<file path="src/rtl/multicycle_ctrl.sv">
// Multi-cycle control FSM for the R/I/S-type RISC-V core, with a retired-instruction counter.
// Optional feature macro: MULTICYCLE_ILLEGAL_TRAP_EN (illegal opcodes park in TRAP until reset).
module multicycle_ctrl #(
  parameter int unsigned CNT_W = 32
) (
  input  logic             clk,
  input  logic             rst_n,
  input  logic [31:0]      inst,
  input  logic             imem_ready,
  input  logic             dmem_ready,
  output logic             imem_req,
  output logic             ir_we,
  output logic             pc_we,
  output logic [1:0]       imm_sel,
  output logic             alu_src_imm,
  output logic [1:0]       alu_op,
  output logic             dmem_req,
  output logic             dmem_we,
  output logic             reg_we,
  output logic             wb_sel,
  output logic             retire,
  output logic [CNT_W-1:0] instret,
  output logic             illegal_inst
);

  localparam logic [1:0] IMM_I    = 2'b00;
  localparam logic [1:0] IMM_S    = 2'b01;
  localparam logic [1:0] IMM_ZERO = 2'b10;
  localparam logic [1:0] ALU_ADD  = 2'b00;
  localparam logic [1:0] ALU_R    = 2'b01;
  localparam logic [1:0] ALU_IA   = 2'b10;

  typedef enum logic [2:0] {
    S_IDLE, S_FETCH, S_DECODE, S_EXEC, S_MEM, S_WB, S_TRAP
  } state_t;

  typedef enum logic [2:0] {
    C_NONE, C_R, C_IA, C_LD, C_ST, C_ILL
  } cls_t;

  state_t     state_q, state_d;
  cls_t       cls_q, cls_d, dec_cls;
  logic [4:0] rd_q, rd_d;

  // Only opcode and rd are consumed here; the rest of the word feeds the datapath.
  logic unused_inst;
  assign unused_inst = &{1'b0, inst[31:12]};

  // Opcode classification, latched on the DECODE -> next edge.
  always_comb begin
    dec_cls = C_ILL;
    case (inst[6:0])
      7'b0110011: dec_cls = C_R;
      7'b0010011: dec_cls = C_IA;
      7'b0000011: dec_cls = C_LD;
      7'b0100011: dec_cls = C_ST;
      default:    dec_cls = C_ILL;
    endcase
  end

  // State, latched class/rd and retired-instruction counter.
  always_ff @(posedge clk) begin
    if (!rst_n) begin
      state_q <= S_IDLE;
      cls_q   <= C_NONE;
      rd_q    <= 5'd0;
      instret <= '0;
    end else begin
      state_q <= state_d;
      cls_q   <= cls_d;
      rd_q    <= rd_d;
      if (retire) instret <= instret + CNT_W'(1);
    end
  end

  // Next-state and control decode; FETCH/MEM handshakes respond within the ready cycle.
  always_comb begin
    state_d      = state_q;
    cls_d        = cls_q;
    rd_d         = rd_q;
    imem_req     = 1'b0;
    ir_we        = 1'b0;
    pc_we        = 1'b0;
    imm_sel      = IMM_ZERO;
    alu_src_imm  = 1'b0;
    alu_op       = ALU_ADD;
    dmem_req     = 1'b0;
    dmem_we      = 1'b0;
    reg_we       = 1'b0;
    wb_sel       = 1'b0;
    retire       = 1'b0;
    illegal_inst = 1'b0;

    case (state_q)
      S_IDLE: begin
        imm_sel = 2'b00;
        state_d = S_FETCH;
      end
      S_FETCH: begin
        imem_req = 1'b1;
        if (imem_ready) begin
          ir_we   = 1'b1;
          pc_we   = 1'b1;
          state_d = S_DECODE;
        end
      end
      S_DECODE: begin
        imm_sel = 2'b00;
        cls_d   = dec_cls;
        rd_d    = inst[11:7];
        if (dec_cls == C_ILL) begin
`ifdef MULTICYCLE_ILLEGAL_TRAP_EN
          state_d = S_TRAP;
`else
          state_d = S_FETCH;
`endif
        end else begin
          state_d = S_EXEC;
        end
      end
      S_EXEC: begin
        case (cls_q)
          C_R:  begin alu_op = ALU_R; state_d = S_WB; end
          C_IA: begin imm_sel = IMM_I; alu_src_imm = 1'b1; alu_op = ALU_IA; state_d = S_WB; end
          C_LD: begin imm_sel = IMM_I; alu_src_imm = 1'b1; state_d = S_MEM; end
          C_ST: begin imm_sel = IMM_S; alu_src_imm = 1'b1; state_d = S_MEM; end
          default: state_d = S_FETCH;
        endcase
      end
      S_MEM: begin
        // Address operands held from EXEC so the memory address stays stable.
        dmem_req    = 1'b1;
        dmem_we     = (cls_q == C_ST);
        imm_sel     = (cls_q == C_ST) ? IMM_S : IMM_I;
        alu_src_imm = 1'b1;
        if (dmem_ready) begin
          if (cls_q == C_ST) begin
            retire  = 1'b1;
            state_d = S_FETCH;
          end else begin
            state_d = S_WB;
          end
        end
      end
      S_WB: begin
        reg_we  = (rd_q != 5'd0);
        wb_sel  = (cls_q == C_LD);
        retire  = 1'b1;
        state_d = S_FETCH;
        if (cls_q == C_IA) begin
          imm_sel     = IMM_I;
          alu_src_imm = 1'b1;
          alu_op      = ALU_IA;
        end else if (cls_q == C_R) begin
          alu_op = ALU_R;
        end
      end
`ifdef MULTICYCLE_ILLEGAL_TRAP_EN
      S_TRAP: begin
        imm_sel      = 2'b00;
        illegal_inst = 1'b1;
      end
`endif
      default: state_d = S_IDLE;
    endcase
  end

endmodule

</file>
<file path="config.mk">
export PLATFORM = ihp-sg13g2
export DESIGN_NAME = multicycle_ctrl
export DESIGN_NICKNAME = d
export VERILOG_FILES = /design/src/rtl/multicycle_ctrl.sv
export SDC_FILE = /design/constraint.sdc
export NUM_CORES = 1
export LEC_CHECK = 0
export ABC_AREA = 1
export ABC_CLOCK_PERIOD_IN_PS = 1600
export BUFFER_PORTS_ARGS = -buffer_cell sg13g2_buf_1
export CAP_MARGIN = 0
export CORE_MARGIN = 20
export CORE_UTILIZATION = 40
export CTS_CLUSTER_SIZE = 7
export DETAILED_ROUTE_END_ITERATION = 6
export GPL_TIMING_DRIVEN = 0
export PLACE_DENSITY = 0.66
export SLEW_MARGIN = 25
export SYNTH_ARGS = -nofsm -noshare
export SYNTH_HDL_FRONTEND = slang
export SYNTH_SLANG_ARGS = --single-unit
export TNS_END_PERCENT = 5
</file>
<file path="constraint.sdc">
create_clock -name clk -period 1.6 [get_ports clk]
set_input_delay 0.32 -clock clk [delete_from_list [all_inputs] [get_ports clk]]
set_output_delay 0.32 -clock clk [all_outputs]
set_load 0.005 [all_outputs]
</file>
* Yosys cells after proc, flatten, opt, wreduce, memory -nomap -nowiden
Cells that the tools add are included.
** Cells by class
- Reduce and logical (&&, ||, !) cells :: 9
- Equal/unequal tests :: 16
- Muxes and demuxes :: 28
- Add/sub/neg operators :: 1
** Operator list (count)
- adder 32 x 1 -> 32 bit, second input constant :: 1
- case mux 3 bit (5 select lines) :: 1
- == test 7 x 6 -> 1 bit, second input constant :: 2
- two-way mux 1 bit :: 13
- == test 3 x 2 -> 1 bit, second input constant :: 4
- == test 3 bit, second input constant :: 4
- case mux 2 bit (2 select lines) :: 3
- case mux 3 bit (4 select lines) :: 1
- OR reduction 2 bit :: 5
- two-way mux 3 bit :: 3
- case mux 2 bit (4 select lines) :: 1
- == test 7 x 2 -> 1 bit, second input constant :: 1
- == test 7 x 5 -> 1 bit, second input constant :: 1
- == test 3 x 1 -> 1 bit, second input constant :: 2
- two-way mux 2 bit :: 3
- case mux 3 bit (2 select lines) :: 1
- nonzero test 5 bit :: 1
- inequality test 2 bit, second input constant :: 2
- zero test 3 bit :: 1
- case mux 1 bit (3 select lines) :: 1
- OR reduction 3 bit :: 1
- case mux 1 bit (2 select lines) :: 1
- AND reduction 2 bit :: 1
** Storage, ports and cells
- Output and inout port bits :: 46
- Bits in registers :: 43
- Word-level logic and storage cells :: 58
- Input port bits :: 36

* Longest topological paths before layout
Gate-level depths: netlist (run 1).
- Depth after elaboration :: 5
- Mapped depth :: 11

* Worst setup path after synthesis (run 1)
No wires, ideal clock.
- Path kind :: flip-flop to flip-flop
- Start point :: register state_q[2]
- End point :: register instret[28]
- Setup slack :: 0.291 ns
- Arrival time :: 1.189 ns
- Required time :: 1.480 ns
- Stages on the path, launching flop included :: 10
- Path buffers :: 0
- Clock period less this slack :: 1.309 ns
- Cell sequence :: dfrbpq_1 -> inv_4 -> nor3_2 -> nand3_1 -> nand2_2 -> nand4_1 -> nor3_2 -> nand3_1 -> nand2b_2 -> nor2b_2
** On the way
- Word-level cells in the longest chain between the ends :: 2
- Elaborated cells on any way between the ends :: 3
- Classes of those cells :: eq/ne: 2; mux: 1
** Ends and longest elaborated chain
- from (decl) :: RTL line 41 : state_t state_q, state_d;
- from (signal assigned) :: RTL line 69 : state_q <= state_d;
- == test 3 bit :: RTL line 94 : case (state_q)
- case mux 1 bit (2 select lines) (*) :: RTL line 94
- via retire :: RTL line 21 : output logic retire,
- to (signal assigned) :: RTL line 72 : if (retire) instret <= instret + CNT_W'(1);
- to (decl) :: RTL line 22 : output logic [CNT_W-1:0] instret,
Mark *: on every way through the listed nets, which the timed path passes. The rest lies on a longest branch.
A chain may end at the register's enable or synchronous reset.

* Worst setup path after layout (run 1)
- Start point :: register state_q[2]
- End point :: register instret[10]
** On the way
- Word-level cells in the longest chain between the ends :: 2
- Elaborated cells on any way between the ends :: 3
- Classes of those cells :: eq/ne: 2; mux: 1
** Ends and longest elaborated chain (RTL line)
- == test 3 bit :: 94
- case mux 1 bit (2 select lines) (*) :: 94
Mark *: on every way between the ends. The rest lies on a longest branch, timed or not.

==> results of run 1 <==
-- worst register-to-register path, stage by stage (launching register included) --
cell and delay [ns]:
dfrbpq_2 0.22, inv_4 0.04, nor3_2 0.15, nand3_1 0.14, nand2_2 0.07, buf_4 0.12, nand2b_2 0.07, nor2_2 0.10
and2_1 0.11, buf_2 0.10, nand2_1 0.11, o21ai_1 0.11, and2_1 0.09
-- sequential cells by signal, summed over array words and instances, names as in the netlist --
name / flops
instret: 32
rd_q: 5
state_q: 3
cls_q: 3
-- layout by cell type, fill, tap and decap left out, types with 2 or more instances in the layout --
master	synthesis	layout
nor3_2	4	4
inv_1	33	38
a21oi_1	28	28
nand2_1	38	38
nand2b_2	2	2
xor2_1	2	2
nor2_1	42	40
nand3_1	12	12
buf_1	7	82
tiehi	1	43
nor2_2	2	4
buf_4	0	10
a221oi_1	2	2
nand4_1	5	5
and2_1	6	6
nor2b_1	7	7
nand2b_1	3	3
dfrbpq_1	43	42
nand3b_1	2	2
nor3_1	18	18
nor4_1	2	2
o21ai_1	10	10
nand2_2	2	2
-- power groups by stage --
stage | Clock, µW | Combinational (µW) | Sequential [µW]
3_5_place_dp | 0 | 92.3 | 1500
3_3_place_gp | 0 | 86.6 | 1500
2_1_floorplan | 0 | 59.0 | 1500
5_1_grt | 534 | 108 | 1480
4_1_cts | 488 | 92.4 | 1480
6_report | 469 | 92.6 | 1480
-- stage by stage --
step | total power (µW) | hold WS (ns) | util, % | area [µm²]
final | 2040 | 0.244 | 53.7 | 5090
after global routing | 2120 | 0.228 | 53.7 | 5090
after CTS | 2060 | 0.233 | 52.9 | 5020
after detailed placement | 1590 | 0.293 | 51.1 | 4840
after global placement | 1580 | 0.288 | 50.6 | 4800
after floorplan | 1560 | 0.270 | - | 4360
-- how the worst min path moves through the flow --
stage	from	end	slack (ns)
2_1_floorplan	rd_q[1]	rd_q[1]	0.27
3_3_place_gp	rd_q[1]	rd_q[1]	0.29
3_5_place_dp	rd_q[1]	rd_q[1]	0.29
4_1_cts	inst[7]	rd_q[0]	0.23
5_1_grt	inst[7]	rd_q[0]	0.23
6_report	inst[7]	rd_q[0]	0.24
-- logic make-up (layout without fill, tap and decap cells) --
family | after synthesis | in the layout | share of synthesized area (%)
flip-flops | 43 | 43 | 51.9
XOR/XNOR | 3 | 3 | 1.07
buffers and inverters | 43 | 133 | 6.35
other | 2 | 44 | 0.358
AO/OA/AOI/OAI | 41 | 41 | 9.48
AND/OR/NAND/NOR | 146 | 146 | 30.8
-- metal layers --
layer | vias to the layer above | GRT usage [%] | wire [µm]
Metal1 | 1154 | - | -
Metal2 | 862 | 14.0 | 4240
Metal3 | 13 | 8.99 | 3600
Metal4 | 0 | 0 | 70
Metal5 | - | 0 | 0
-- final cells by class --
type	instances	share of cell area, %
sequential	43	41.4
multi-input combinational	190	33.1
timing repair buffer	76	11.0
tie	44	6.28
inverter	35	3.89
clock buffer	9	2.57
buffer	8	1.18
clock inverter	5	0.535
-- what timing repair did --
action,4_1_cts,5_1_grt
setup buffers,2,8
pin swaps,1,4
setup endpoints to repair,8,14
resized for setup,1,4
==> impl_metrics.ini, run 1 <==
[global_route]
grt.total_usage_pct = 5.60
grt_first_pass_wirelength_um = 12300
grt_pass1_vias = 2074
grt_max_degree = 9
grt_overflow = 0
antenna_found_initial = 0

[worst_setup_path]
critPathSlowestCell = dfrbpq_2
r2r-end = instret[10]
crit_path_end_kind = register
crit_buf_inv = 3
r2r_cells = 12
crit_cells = 12
crit_fanout = 8
max_stage_delay_ns = 0.22
endpoint = instret[10]
crit_chain = inv_4 > nor3_2 > nand3_1 > nand2_2 > buf_4 > nand2b_2 > nor2_2 > and2_1 > buf_2 > nand2_1 > o21ai_1 > and2_1
worst_path_most_repeated_cell = and2_1
r2r_slack_ns = 0.08
critPathLaunch = state_q[2]
worstSetupPathType = reg2reg
worstPathRequired_ns = 1.72
reg2reg_from = state_q[2]
cp_data_arrival_time_ns = 1.64
start_kind = register
critPathTopFamily = simple AND/OR/NAND/NOR gates

[yosys]
synth_common_cells = dfrbpq_1 (43), nor2_1 (42), nand2_1 (38), inv_1 (33), a21oi_1 (28)
ys_seq_elements = 43
seq_area_frac_synth_pct = 51.9
synth_top_area_share_pct = 51.9
post-synth-top-count-cell = dfrbpq_1
netlist_instances = 278
yosysUniqueCellTypes = 29
syn_area_per_cell_um2 = 14.6
synth_top_area_cell = dfrbpq_1
synthTopCellsByArea = dfrbpq_1 (52%), nor2_1 (7.5%), nand2_1 (6.8%)
syn_area_um2 = 4060
yosysWarnings = 1
synth-main-ff-cell = dfrbpq_1

[detailed_routing]
drtAntennaViolNets = 0
vias_per_cell = 4.95
first_iter_violations = 65
vias = 2029
drt_pass1_iterations = 4
wirelength_um = 7920
remaining_drc_errors = 0
post_drt_wl_per_cell_um = 19.3

[timing]
tightest_slew_ns = 0.274
period_share_pct = 95.3
drv_fanout = 0
finalMaxSlewViolations = 0
max_freq_mhz = 656
finalSetupViolCount = 0
min_period_ns = 1.52
setup_tns_ns = 0
fin_skew_ns = 0.00517
maxSlewHeadroom_pct = 89.1
finalHoldViolCount = 0
fin_ws_ns = 0.0754

[cells_and_area]
fillers = 592
num_antenna_cells = 0
finish.net_count = 443
final_cells = 410
drive_gt1_share_pct = 6.59
multi_input_area_um2 = 1690
area_delta_synth_final_pct = 25.4
regArea_um2 = 2110

[power_and_ir_drop]
p_sw_share_pct = 15.7
ir_drop_mv = 3.99
combPwrFrac_pct = 4.5
clkPwrFrac_pct = 23.0
p_leak_uw = 0.283
power.density_nw_per_um2 = 401
power_switching_uw = 321
power_frac_seq_pct = 72.5
internal_power_uw = 1720

[clock_tree]
htree_levels = 3
cts.path.max_buffers = 2
cts_root_buffer = buf_4
clk_latency_ns = 0.23
cts_tree = done
cts.sink_count = 43
ctsHoldBuffers = 0
clk_pin_slew_worst_paths_ns = 0.05
cts_made_buffers = 9

[die]
fp.dieH_um = 141
taps = 0
core_area_um2 = 9480
start_util_pct = 42.8
die_area_um2 = 19800
rows = 25
io_pins = 82
die_w_um = 141

[placement]
dp.cells = 386
place_congestion = 0.513
io_buffer_count = 60
place.detailed.hpwl_um = 6370
pre_cts_ws_ns = -0.0659

[hold_path]
hold-path-cell-count = 3
hp-class = in2reg

[outcome]
status = finished, final reports clean

[job]
maxCapViolCount = 0
No activity file was read; power rests on OpenSTA's default activity.
==> inputs of run 2 (changes only) <==
- CORE_MARGIN: 20 -> 22
- GPL_TIMING_DRIVEN: 0 -> 1
==> run 2 against run 1 <==
  * Critical path depth fell by 2
  * Sequential cell count did not move
  * Clock-buffer cell count did not move
  * Clock power fell by 1%
  * Non-clock buffer count shrank 13
  * Cell count shrank 3.2%
  * Clock skew fell by 0.00072 ns
  * Worst setup slack better by 0.087 ns
  * Combinational power is 4.3% lower
==> impl_metrics.ini, run 2 (synthesized netlist as in run 1, its figures left out) <==
[cells_and_area]
final_cell_mix = buf_1 (69), dfrbpq_1 (43), tiehi (43)
layout_commonest_cell = buf_1
reg.largest.list = instret x32, rd_q x5
final_cells = 397
largest_reg_flops = 32
finish.net_count = 430
fillers = 606
area_delta_synth_final_pct = 22.9
num_antenna_cells = 0
top_register = instret
drive_gt1_share_pct = 6.30

[global_route]
grt_first_pass_wirelength_um = 12400
grt_pass1_vias = 2072
grt_overflow = 0
grt_max_degree = 9
grt.total_usage_pct = 5.25
antenna_found_initial = 0

[timing]
finalMaxSlewViolations = 0
max_freq_mhz = 696
setup_tns_ns = 0
finalHoldViolCount = 0
maxSlewHeadroom_pct = 89.8
fin_skew_ns = 0.00445
min_period_ns = 1.44
tightest_slew_ns = 0.255
rsz0062_at_grt = no
period_share_pct = 89.9
finalSetupViolCount = 0
drv_fanout = 0

[die]
die_area_um2 = 20900
fp.dieH_um = 145
taps = 0
io_pins = 82
start_util_pct = 41.1
rows = 26
core_area_um2 = 9860
die_w_um = 145

[detailed_routing]
drtAntennaViolNets = 0
vias = 1984
post_drt_wl_per_cell_um = 19.4
first_iter_violations = 107
vias_per_cell = 5.00
wirelength_um = 7710
drt_pass1_iterations = 4
remaining_drc_errors = 0

[clock_tree]
clk_latency_ns = 0.23
clk_pin_slew_worst_paths_ns = 0.05
cts_made_buffers = 9
cts.sink_count = 43
cts.path.max_buffers = 2
htree_levels = 3
cts_tree = done
cts_root_buffer = buf_4
ctsHoldBuffers = 0

[power_and_ir_drop]
power_frac_seq_pct = 72.9
clkPwrFrac_pct = 22.7
p_leak_uw = 0.315
power_switching_uw = 311
combPwrFrac_pct = 4.4
ir_drop_mv = 2.66
p_sw_share_pct = 15.3
internal_power_uw = 1720
power.density_nw_per_um2 = 407

[worst_setup_path]
r2r_slack_ns = 0.16
r2r_cells = 10
crit_path_end_kind = register
cp_data_arrival_time_ns = 1.55
reg2reg_from = state_q[2]
worstSetupPathType = reg2reg
r2r-end = instret[10]
start_kind = register
worstPathRequired_ns = 1.71
crit_fanout = 6

[placement]
place.detailed.hpwl_um = 6340
dp.cells = 383
io_buffer_count = 60
place_congestion = 0.551

[outcome]
status = finished, final reports clean

[hold_path]
hold-path-cell-count = 3
holdPathEnd = rd_q[0]
hp-class = in2reg
min-delay-start = inst[7]

[job]
maxCapViolCount = 0
-- run 2: layout make-up --
| type | instances | area (µm²) | share of cell area (%) |
|---|---|---|---|
| clock buffer | 9 | 131 | 2.62 |
| clock inverter | 5 | 27.2 | 0.546 |
| inverter | 35 | 198 | 3.97 |
| multi-input combinational | 190 | 1680 | 33.7 |
| sequential | 43 | 2110 | 42.2 |
| tie | 44 | 319 | 6.40 |
| timing repair buffer | 71 | 524 | 10.5 |
-- run 2: power groups by stage --
| stage | clock network, µW | registers (µW) | logic [µW] |
|---|---|---|---|
| 2_1_floorplan | 0 | 1500 | 59.0 |
| 3_3_place_gp | 0 | 1500 | 85.6 |
| 3_5_place_dp | 0 | 1500 | 87.4 |
| 4_1_cts | 483 | 1480 | 87.7 |
| 5_1_grt | 522 | 1480 | 103 |
| 6_report | 462 | 1480 | 88.6 |
-- run 2: through the flow --
step	cell area, µm²	util [%]	worst slack (ns)	total power, µW	hold WS [ns]
2_1_floorplan	4360	-	0.291	1560	0.270
3_3_place_gp	4830	49.0	0.166	1580	0.286
3_5_place_dp	4830	49.0	0.142	1590	0.292
4_1_cts	4980	50.6	0.122	2050	0.237
5_1_grt	4990	50.6	0.0167	2100	0.241
6_report	4990	50.6	0.162	2030	0.250
-- run 2: timing repair --
action | in CTS | in global routing
resized for setup | 0 | 1
setup buffers | 0 | 0
setup endpoints to repair | 0 | 4
-- run 2: per-layer routing --
metal | GRT usage [%] | vias up | wire, µm
Metal5 | 0 | - | 0
Metal4 | 0 | 0 | 10
Metal3 | 8.05 | 2 | 3360
Metal2 | 13.6 | 860 | 4350
Metal1 | - | 1122 | -
-- run 2: how the worst max path moves through the flow --
stage	start	to	slack [ns]	depth (start not counted)
finish	state_q[2]	instret[10]	0.16	10
global route	instret[8]	instret[20]	0.02	11
CTS	instret[8]	instret[28]	0.12	9
detailed placement	instret[8]	instret[28]	0.14	9
global placement	instret[2]	instret[20]	0.17	11
floorplan	state_q[2]	instret[28]	0.29	9
-- run 2: critical path: stages (launching register included) --
cell and delay [ns]:
dfrbpq_1 0.23, inv_4 0.04, nor3_2 0.14, nand3_1 0.13, nand2_2 0.10, nand2b_2 0.08, nor2_2 0.10, and2_1 0.17
nand2_1 0.12, o21ai_1 0.11, and2_1 0.10
==> inputs of run 3 (changes only) <==
- ABC_AREA: 1 -> 0
- PLACE_DENSITY: 0.66 -> default
==> run 3 against run 2 <==
  * Clock power up 0.9%
  * Hold slack improved by 0.014 ns
  * Sequential power is essentially flat
  * Global-route usage rose by 0.24 points
  * Sequential cell count is the same
  * Critical path type unchanged
==> impl_metrics.ini, run 3 <==
[die]
fp.dieH_um = 150
die_area_um2 = 22500
rows = 27
taps = 0
io_pins = 82
start_util_pct = 41.6
die_w_um = 150
core_area_um2 = 10800

[global_route]
grt_overflow = 0
grt.total_usage_pct = 5.49
grt_pass1_vias = 2169
antenna_found_initial = 0
grt_first_pass_wirelength_um = 13700
grt_max_degree = 9

[placement]
place_congestion = 0.506
dp.cells = 399
dpl_cell_area_um2 = 5290
place.detailed.hpwl_um = 7090
io_buffer_count = 60

[cells_and_area]
area_delta_synth_final_pct = 21.5
layout_commonest_cell = buf_1
fin_area_um2 = 5450
reg.largest.list = instret x32, rd_q x5
final_cells = 413
final_cell_mix = buf_1 (83), dfrbpq_1 (43), tiehi (43)
utilization_pct = 50.6
num_antenna_cells = 0
largest_reg_flops = 32
top_register = instret
finish.net_count = 446
drive_gt1_share_pct = 4.60

[worst_setup_path]
worstSetupPathType = reg2reg
critPathSlowestCell = or4_1
crit_path_end_kind = register
crit_cells = 6
start_kind = register
r2r_cells = 6
crit_buf_inv = 1
endpoint = instret[30]
worstPathRequired_ns = 1.72
critPathLaunch = instret[0]
reg2reg_from = instret[0]
critPathTopFamily = simple AND/OR/NAND/NOR gates
max_stage_delay_ns = 0.35
cp_data_arrival_time_ns = 1.59
crit_chain = and2_1 > nand4_1 > or4_1 > buf_1 > nor3_1 > mux2_1
r2r_slack_ns = 0.13
crit_fanout = 8
r2r-end = instret[30]

[yosys]
syn_area_um2 = 4490
synth_common_cells = dfrbpq_1 (43), nor2_1 (30), a21oi_1 (21), nand2_1 (18)
ys_seq_elements = 43
synth_top_area_cell = dfrbpq_1
synth-main-ff-cell = dfrbpq_1
post-synth-top-count-cell = dfrbpq_1
synthTopCellsByArea = dfrbpq_1 (47%), nor2_1 (4.9%), mux2_1 (4.4%)
syn_area_per_cell_um2 = 15.7
synth_top_area_share_pct = 46.9
yosysUniqueCellTypes = 34
seq_area_frac_synth_pct = 46.9
yosysWarnings = 1
netlist_instances = 286

[timing]
max_freq_mhz = 678
maxSlewHeadroom_pct = 89.5
finalHoldViolCount = 0
drv_fanout = 0
fin_skew_ns = 0.00580
min_period_ns = 1.47
period_share_pct = 92.2
tightest_slew_ns = 0.262
finalMaxSlewViolations = 0
setup_tns_ns = 0
finalSetupViolCount = 0
rsz0062_at_grt = no

[detailed_routing]
wirelength_um = 8800
remaining_drc_errors = 0
post_drt_wl_per_cell_um = 21.3
drt_pass1_iterations = 4
vias_per_cell = 5.28
drtAntennaViolNets = 0
first_iter_violations = 132
vias = 2179

[power_and_ir_drop]
power.density_nw_per_um2 = 370
power_switching_uw = 312
internal_power_uw = 1700
ir_drop_mv = 2.47
p_sw_share_pct = 15.5
clkPwrFrac_pct = 23.1
p_leak_uw = 0.341
combPwrFrac_pct = 4.4
power_frac_seq_pct = 72.5

[clock_tree]
cts.sink_count = 43
cts_tree = done
cts.path.max_buffers = 2
postCtsSetupBuffers = 0
cts_root_buffer = buf_4
htree_levels = 3
ctsHoldBuffers = 0
clk_pin_slew_worst_paths_ns = 0.05
cts-resized-gates = 0
clk_latency_ns = 0.23
cts_made_buffers = 9

[outcome]
status = finished, final reports clean

[hold_path]
hp-class = in2reg

[job]
maxCapViolCount = 0
run 3: cell types whose count changed after synthesis, sizes merged, moves of 3 or more:
cell	before	now
xnor2	1	10
nor2	44	31
nand2	40	18
buf	8	16
nor4	2	12
a21oi	28	22
mux2	0	11
nand2b	5	10
a22oi	1	4
inv	35	17
o21ai	10	17
nor3	22	12
and2	6	15
or3	0	7
run 3: tightest hold or removal path: cells and delay by family:
| kind | cells | cell delay, ns |
|---|---|---|
| buf+inv | 1 | 0.06 |
| simple gates | 1 | 0.03 |
| compound gates | 1 | 0.05 |
run 3: worst min-delay path by stage:
stage               cells after the start  slack (ns)      from      end
floorplan                               2        0.28   rd_q[0]  rd_q[0]
global placement                        2        0.29   rd_q[0]  rd_q[0]
detailed placement                      2        0.30   rd_q[2]  rd_q[2]
CTS                                     3        0.25   inst[9]  rd_q[2]
global route                            3        0.26   inst[9]  rd_q[2]
finish                                  3        0.26  inst[10]  rd_q[3]
run 3: layer usage:
| layer | global-route usage [%] | wire (µm) |
|---|---|---|
| Metal5 | 0 | 0 |
| Metal4 | 0 | 84 |
| Metal3 | 8.17 | 3740 |
| Metal2 | 14.6 | 4970 |
run 3: cells by family (layout without fill, tap and decap cells):
logic type | after synthesis | count (layout) | share of synthesized area (%)
XOR/XNOR | 14 | 14 | 4.53
AO/OA/AOI/OAI | 45 | 45 | 9.58
flip-flops | 43 | 43 | 46.9
buffers and inverters | 33 | 118 | 5.34
other | 2 | 44 | 0.323
AND/OR/NAND/NOR | 138 | 138 | 28.9
multiplexers | 11 | 11 | 4.45
run 3: power groups by stage:
stage / Sequential [µW] / Clock (µW) / Combinational, µW
final: 1460 / 466 / 88.6
after global routing: 1460 / 526 / 101
after CTS: 1460 / 491 / 87.6
after detailed placement: 1480 / 0 / 87.1
after global placement: 1480 / 0 / 85.9
after floorplan: 1480 / 0 / 57.7
run 3: through the flow:
stage | worst slack (ns) | total power, µW | hold WS [ns]
2_1_floorplan | 0.249 | 1540 | 0.281
3_3_place_gp | 0.0805 | 1570 | 0.293
3_5_place_dp | 0.0490 | 1570 | 0.298
4_1_cts | 0.0422 | 2040 | 0.254
5_1_grt | 0.00707 | 2090 | 0.256
6_report | 0.125 | 2020 | 0.264
run 3: layout make-up:
type                            instances  area [µm²]
Fill cell                             677        5320
Multi-Input combinational cell        208        2130
Sequential cell                        43        2110
Timing Repair Buffer                   87         650
Tie cell                               44         319
Clock buffer                            9         131
Inverter                               17        92.5
Clock inverter                          5        27.2
